`src/rtl/glm_pkg.sv`:
```
// Shared constants and types for the GLM panel frame buffer.
package glm_pkg;

  // Default panel geometry
  localparam int GLM_COLS_DEF      = 32;
  localparam int GLM_SCAN_ROWS_DEF = 8;

  // rd_data layout: {R1,G1,B1,R2,G2,B2}, top half pixel in the upper field
  localparam int RD_W       = 6;
  localparam int RD_TOP_MSB = 5;
  localparam int RD_TOP_LSB = 3;
  localparam int RD_BOT_MSB = 2;
  localparam int RD_BOT_LSB = 0;

  // Frame-swap controller states
  typedef enum logic [0:0] {
    SWAP_IDLE    = 1'b0,
    SWAP_PENDING = 1'b1
  } swap_state_e;

endpackage

```
`src/rtl/glm_fb_ram.sv`:
```
// Half-panel pixel memory: one write port, one registered read port.
// A same-address read and write in one cycle returns the previous contents.
module glm_fb_ram
  import glm_pkg::*;
#(
  parameter int AW = 8,
  parameter int DW = 3
) (
  input  logic          clk,
  input  logic          rst,
  input  logic          we,
  input  logic [AW-1:0] waddr,
  input  logic [DW-1:0] wdata,
  input  logic          re,
  input  logic [AW-1:0] raddr,
  output logic [DW-1:0] rdata
);

  logic [DW-1:0] mem_r [2**AW];

  // Pixel storage update; contents are not reset
  always_ff @(posedge clk) begin
    if (we) begin
      mem_r[waddr] <= wdata;
    end
  end

  // Registered read, held while re is low
  always_ff @(posedge clk) begin
    if (rst) begin
      rdata <= {DW{1'b0}};
    end else if (re) begin
      rdata <= mem_r[raddr];
    end
  end

endmodule

```
`src/rtl/glm_framebuf.sv`:
```
// GLM LED-panel frame buffer: host writes pixels into the back bank, the scan
// driver reads top/bottom half pixel pairs from the front bank.
// Build option GLM_FB_DOUBLE_EN: defined -> double-buffered with a frame-swap
// controller; undefined -> one shared bank, swap_req is acknowledged next cycle.
module glm_framebuf
  import glm_pkg::*;
#(
  parameter int COLS      = GLM_COLS_DEF,
  parameter int SCAN_ROWS = GLM_SCAN_ROWS_DEF
) (
  input  logic                           clk,
  input  logic                           rst,
  input  logic                           wr_en,
  input  logic [$clog2(COLS)-1:0]        wr_x,
  input  logic [$clog2(2*SCAN_ROWS)-1:0] wr_y,
  input  logic [2:0]                     wr_rgb,
  input  logic                           clr_req,
  output logic                           busy,
  input  logic                           swap_req,
  output logic                           swap_ack,
  input  logic                           rd_en,
  input  logic [$clog2(SCAN_ROWS)-1:0]   rd_row,
  input  logic [$clog2(COLS)-1:0]        rd_col,
  input  logic                           frame_end,
  output logic [RD_W-1:0]                rd_data,
  output logic                           rd_valid
);

  localparam int XW = $clog2(COLS);
  localparam int RW = $clog2(SCAN_ROWS);
  localparam int YW = RW + 1;
  localparam int AW = RW + XW;
`ifdef GLM_FB_DOUBLE_EN
  localparam int NBANK = 2;
`else
  localparam int NBANK = 1;
`endif

  logic          busy_r;
  logic [AW-1:0] clr_cnt_r;
  logic          swap_ack_r;
  logic          rd_valid_r;
  logic          swap_go_s;
  logic          back_bank_s;
  logic          host_wr_s;
  logic [AW-1:0] ram_waddr_s;
  logic [2:0]    ram_wdata_s;
  logic [1:0]    half_we_s;   // [0] top half, [1] bottom half
  logic [2:0]    ram_rdata_s [NBANK][2];

  // Write-port steering: the clear sequencer owns both halves while busy
  always_comb begin
    host_wr_s   = wr_en & ~busy_r;
    ram_waddr_s = {wr_y[RW-1:0], wr_x};
    ram_wdata_s = wr_rgb;
    half_we_s   = 2'b00;
    if (busy_r) begin
      ram_waddr_s = clr_cnt_r;
      ram_wdata_s = 3'b000;
      half_we_s   = 2'b11;
    end else begin
      half_we_s = {wr_y[YW-1] & host_wr_s, ~wr_y[YW-1] & host_wr_s};
    end
  end

  // Clear sequencer: one address per cycle across the whole back bank
  always_ff @(posedge clk) begin
    if (rst) begin
      busy_r    <= 1'b0;
      clr_cnt_r <= {AW{1'b0}};
    end else if (busy_r) begin
      clr_cnt_r <= clr_cnt_r + AW'(1'b1);
      if (clr_cnt_r == {AW{1'b1}}) begin
        busy_r <= 1'b0;
      end
    end else if (clr_req) begin
      busy_r    <= 1'b1;
      clr_cnt_r <= {AW{1'b0}};
    end
  end

`ifdef GLM_FB_DOUBLE_EN
  swap_state_e state_r;
  swap_state_e state_nx_s;
  logic        front_r;
  logic        rd_bank_r;

  // Swap controller state and front-bank select
  always_ff @(posedge clk) begin
    if (rst) begin
      state_r <= SWAP_IDLE;
      front_r <= 1'b0;
    end else begin
      state_r <= state_nx_s;
      front_r <= front_r ^ swap_go_s;
    end
  end

  // Swap controller next state: swap lands on a frame_end cycle
  always_comb begin
    state_nx_s = state_r;
    swap_go_s  = 1'b0;
    case (state_r)
      SWAP_IDLE: begin
        if (swap_req && !busy_r) begin
          if (frame_end) begin
            swap_go_s = 1'b1;
          end else begin
            state_nx_s = SWAP_PENDING;
          end
        end else begin
          state_nx_s = SWAP_IDLE;
        end
      end
      SWAP_PENDING: begin
        if (frame_end) begin
          swap_go_s  = 1'b1;
          state_nx_s = SWAP_IDLE;
        end else begin
          state_nx_s = SWAP_PENDING;
        end
      end
      default: begin
        state_nx_s = SWAP_IDLE;
      end
    endcase
  end

  assign back_bank_s = ~front_r;

  // Remember which bank a read targeted so its data stays selected until the next read
  always_ff @(posedge clk) begin
    if (rst) begin
      rd_bank_r <= 1'b0;
    end else if (rd_en) begin
      rd_bank_r <= front_r;
    end
  end

  // Pack the two half-panel pixels of the selected bank
  always_comb begin
    rd_data = {RD_W{1'b0}};
    rd_data[RD_TOP_MSB:RD_TOP_LSB] = ram_rdata_s[rd_bank_r][0];
    rd_data[RD_BOT_MSB:RD_BOT_LSB] = ram_rdata_s[rd_bank_r][1];
  end
`else
  logic unused_frame_end_s;

  // Single bank: a swap request is acknowledged without waiting for frame_end
  always_comb begin
    swap_go_s          = swap_req & ~busy_r;
    back_bank_s        = 1'b0;
    unused_frame_end_s = frame_end;
  end

  // Pack the two half-panel pixels of the shared bank
  always_comb begin
    rd_data = {RD_W{1'b0}};
    rd_data[RD_TOP_MSB:RD_TOP_LSB] = ram_rdata_s[0][0];
    rd_data[RD_BOT_MSB:RD_BOT_LSB] = ram_rdata_s[0][1];
  end
`endif

  // Registered swap acknowledge and read-valid strobes
  always_ff @(posedge clk) begin
    if (rst) begin
      swap_ack_r <= 1'b0;
      rd_valid_r <= 1'b0;
    end else begin
      swap_ack_r <= swap_go_s;
      rd_valid_r <= rd_en;
    end
  end

  assign busy     = busy_r;
  assign swap_ack = swap_ack_r;
  assign rd_valid = rd_valid_r;

  for (genvar b = 0; b < NBANK; b++) begin : g_bank
    for (genvar h = 0; h < 2; h++) begin : g_half
      glm_fb_ram #(.AW(AW), .DW(3)) u_ram (
        .clk   (clk),
        .rst   (rst),
        .we    (half_we_s[h] & (back_bank_s == 1'(b))),
        .waddr (ram_waddr_s),
        .wdata (ram_wdata_s),
        .re    (rd_en),
        .raddr ({rd_row, rd_col}),
        .rdata (ram_rdata_s[b][h])
      );
    end
  end

endmodule

```
`config.mk`:
```
export PLATFORM = asap7
export DESIGN_NAME = glm_framebuf
export DESIGN_NICKNAME = d
export VERILOG_FILES = /design/src/rtl/glm_pkg.sv /design/src/rtl/glm_fb_ram.sv /design/src/rtl/glm_framebuf.sv
export SDC_FILE = /design/constraint.sdc
export NUM_CORES = 2
export LEC_CHECK = 0
export ABC_CLOCK_PERIOD_IN_PS = 345
export CAP_MARGIN = 15
export CORE_MARGIN = 1
export CORE_UTILIZATION = 45
export CORNER = BC
export DETAILED_ROUTE_END_ITERATION = 7
export DONT_BUFFER_PORTS = 1
export HOLD_SLACK_MARGIN = 10.0
export PLACE_DENSITY = 0.69
export SLEW_MARGIN = 20
export SYNTH_ARGS = -nofsm -noshare
export SYNTH_HDL_FRONTEND = slang
export SYNTH_SLANG_ARGS = --single-unit
```
`constraint.sdc`:
```
# times in ps, capacitances in fF
create_clock -name clk -period 345 [get_ports clk]
set_input_delay 103.5 -clock clk [delete_from_list [all_inputs] [get_ports clk]]
set_output_delay 103.5 -clock clk [all_outputs]
set_load 10 [all_outputs]
```
==> results.tsv <==
metric	value	unit
# clock sinks	1553	
Worst EP required	420	ps
drc violations	0	
fraction of layout cells with a size suffix above 1	25.2	%
net switching power figure	4.11	mW
status	finished with violations	
CTS Buf Count	81	
Pint	12.5	mW
Critical Path Start Type	primary input	
vias in the first global route	66800	
VDD IR max	0.0133	V
CP Class	primary input to flop	
fin crit share	104	%
Die Width	50.9	um
Peak Freq	2780	MHz
die area	0.00259	sq mm
pre-CTS setup slack	-328	ps
final net count	8336	
final worst slack	-14.6	ps
violated checks	negative setup slack	
# diodes	0	
worst min path class	primary input to flop	
Fin Hold WS	35.6	ps
first-pass GRT wire length	40.3	mm
final setup violation count	6	
GRT Resource Usage Total	12.4	%
Worst setup EP type	flop	
DRT antenna net count	0	
CORE AREA	0.00238	sq mm
Die Ht	50.9	um
Post-DP Area	0.00108	sq mm
total power	16.6	mW
routed length per instance	3.23	um
GP Congestion	0.589	
Pwr Density	14600	mW/mm^2
CTS tree	built	
DR vias/cell	8.85	
Reg clk slew, reported paths	13	ps
Mapped Avg Cell Area	0.127	sq um
largest cells by area after synthesis	DFFHQNx1 (42%), AO21x1 (10%), NAND2x1 (10%)	
Post-Synthesis Cells	8462	
Port-buffer cells	0	
I/O pin total	36	
vias	78100	
Root Driver	BUFx16f	
Clock Power Share	37.1	%
Synth Warn #	1	
Final Critical Period	360	ps
pin count of the biggest net entering global routing	210	
H-tree depth	3	
Clock Skews	10.6	ps
flop-to-flop setup slack	19	ps
1st-pass router iterations	4	
max-cap violation count	0	
Least-Margin Pin Slew	286	ps
Final Slew Violations	0	
area delta synth->final	6.03	%
synthesized net count	8489	
drt total wl	28.5	mm
largest area contributor in the netlist	DFFHQNx1	
Initial Util	45.3	%
Slew HR	10.5	%
Gate power share	14.7	%
grt ovf	0	
Hold Vio Cnt, Final	0	
Design Area, Final	0.00114	sq mm
Clock Latency Late Sink	85	ps
synthesized area	0.00108	sq mm
Max clock buf depth	3	
Synth top area share	42.1	%
sequential area share after synthesis	42.1	%
FP Rows	180	
synth unique cells	33	
placed cells	8622	
Final Non-Filler Cells	8821	
Seq pwr share	48.2	%
CP Data Arrival Time	435	ps
dpl hpwl	17.1	mm
Lkg Pwr	772	nW
Yosys reg bits	1553	
sw frac	24.7	%
CP max FO	166	
1st-iter DRT viols	2102	
sequential cells by signal, summed over array words and instances, names as in the netlist:
register                   flops
g_bank.g_half.u_ram.mem_r   1536
clr_cnt_r                      8
g_bank.g_half.u_ram.rdata      6
busy                           1
rd_valid                       1
swap_ack                       1
cell type report:
class	count	area (sq um)
fillers	11000	1230
multi-input cells	5821	556
flip-flops and latches	1553	453
repair buffers	413	55.5
clock buffers	123	41.7
inverters	439	19.4
well taps	451	13.2
clock inverters	21	3.30
worst max-delay path, cell delays in order:
cell and delay, ps:
BUFx16f 31, AND2x2 35, AO21x1 14, AOI211x1 15, OR4x1 31, AO32x1 29, OA211x2 29, AO21x1 16
AO222x2 29
metrics by stage:
| step | util [%] | TNS [ps] |
|---|---|---|
| after floorplan | - | 0 |
| after global placement | 45.6 | -1408 |
| after detailed placement | 45.6 | -1497 |
| after CTS | 47.8 | -0.667 |
| after global routing | 48.1 | -4.40 |
| final | 48.1 | -54.2 |
cell usage after synthesis:
library cell,count
DFFHQNx1,1553
AO21x1,1251
NAND2x1,1239
NOR2x1,831
BUFx2,571
AND3x1,551
OA21x2,551
OA211x2,520
INVx1,436
AND2x2,201
OR2x2,188
AOI211x1,101
OAI21x1,85
OR4x1,84
BUFx3,59
OR3x1,52
AO221x1,37
OA33x2,36
AO32x1,23
AO33x2,23
OA221x2,16
BUFx4f,9
BUFx6f,9
AOI21x1,7
AND4x1,6
AO222x2,6
OAI22x1,5
NAND3x1,4
INVx2,3
OR5x1,2
BUFx12f,1
OA31x2,1
XNOR2x2,1
repair_timing:
| action | 4_1_cts | 5_1_grt |
|---|---|---|
| setup endpoints to repair | 6 | 6 |
| hold buffers | 5 | 0 |
| resized for setup | 19 | 25 |
| pin swaps | 8 | 26 |
| cloned | 14 | 16 |
| endpoints found under the hold margin | 3 | 0 |
| setup buffers | 5 | 14 |
routing by layer:
layer / GRT usage [%] / up-vias / routed length [um]
M7: 0 / - / 0
M6: 0 / 0 / 1
M5: 2.05 / 4 / 636
M4: 2.60 / 439 / 3670
M3: 25.7 / 5566 / 14000
M2: 29.8 / 43600 / 10200
M1: - / 28500 / -
final timing paths:
| kind | start | end | cells past startpoint |
|---|---|---|---|
| setup / recovery | rd_col[0] | g_bank[0].g_half[0].u_ram.rdata[1] | 9 |
| hold / removal | rd_row[2] | g_bank[0].g_half[1].u_ram.rdata[1] | 2 |
| setup reg to reg | busy | g_bank[0].g_half[0].u_ram.mem_r[77][0] | 9 |
| hold reg to reg | g_bank[0].g_half[0].u_ram.mem_r[108][1] | g_bank[0].g_half[0].u_ram.mem_r[108][1] | 1 |
power by group through the flow:
stage               Clock (mW)  Combinational, mW  Sequential (mW)
finish                    6.17               2.44             8.01
global route              6.35               2.52             8.03
CTS                       6.17               2.37             8.02
detailed placement           0               2.34             8.25
global placement             0               2.31             8.25
floorplan                    0               2.01             8.21
kinds of logic after synthesis:
kind of cell	after synthesis	synth area share (%)
compound gates	2662	25.7
simple gates	3158	25.8
flops	1553	42.1
xor+xnor	1	0.0149
buf+inv	1088	6.38
cell usage in the layout, fill, tap and decap left out, types with 23 or more instances in the layout:
cell	count
OAI21x1	85
OR4x1	84
BUFx24	89
AO32x1	23
OR3x1	51
BUFx3	220
AOI211x1	101
AND2x2	197
NOR2x1	830
OA33x2	36
BUFx16f	30
OA211x2	520
AO33x2	23
INVx1	435
OR2x2	188
AO21x1	1247
AO221x1	37
NAND2x1	1239
BUFx6f	135
DFFHQNx1	1553
AND3x1	551
OA21x2	551
Power figures use the tool's default switching activity.
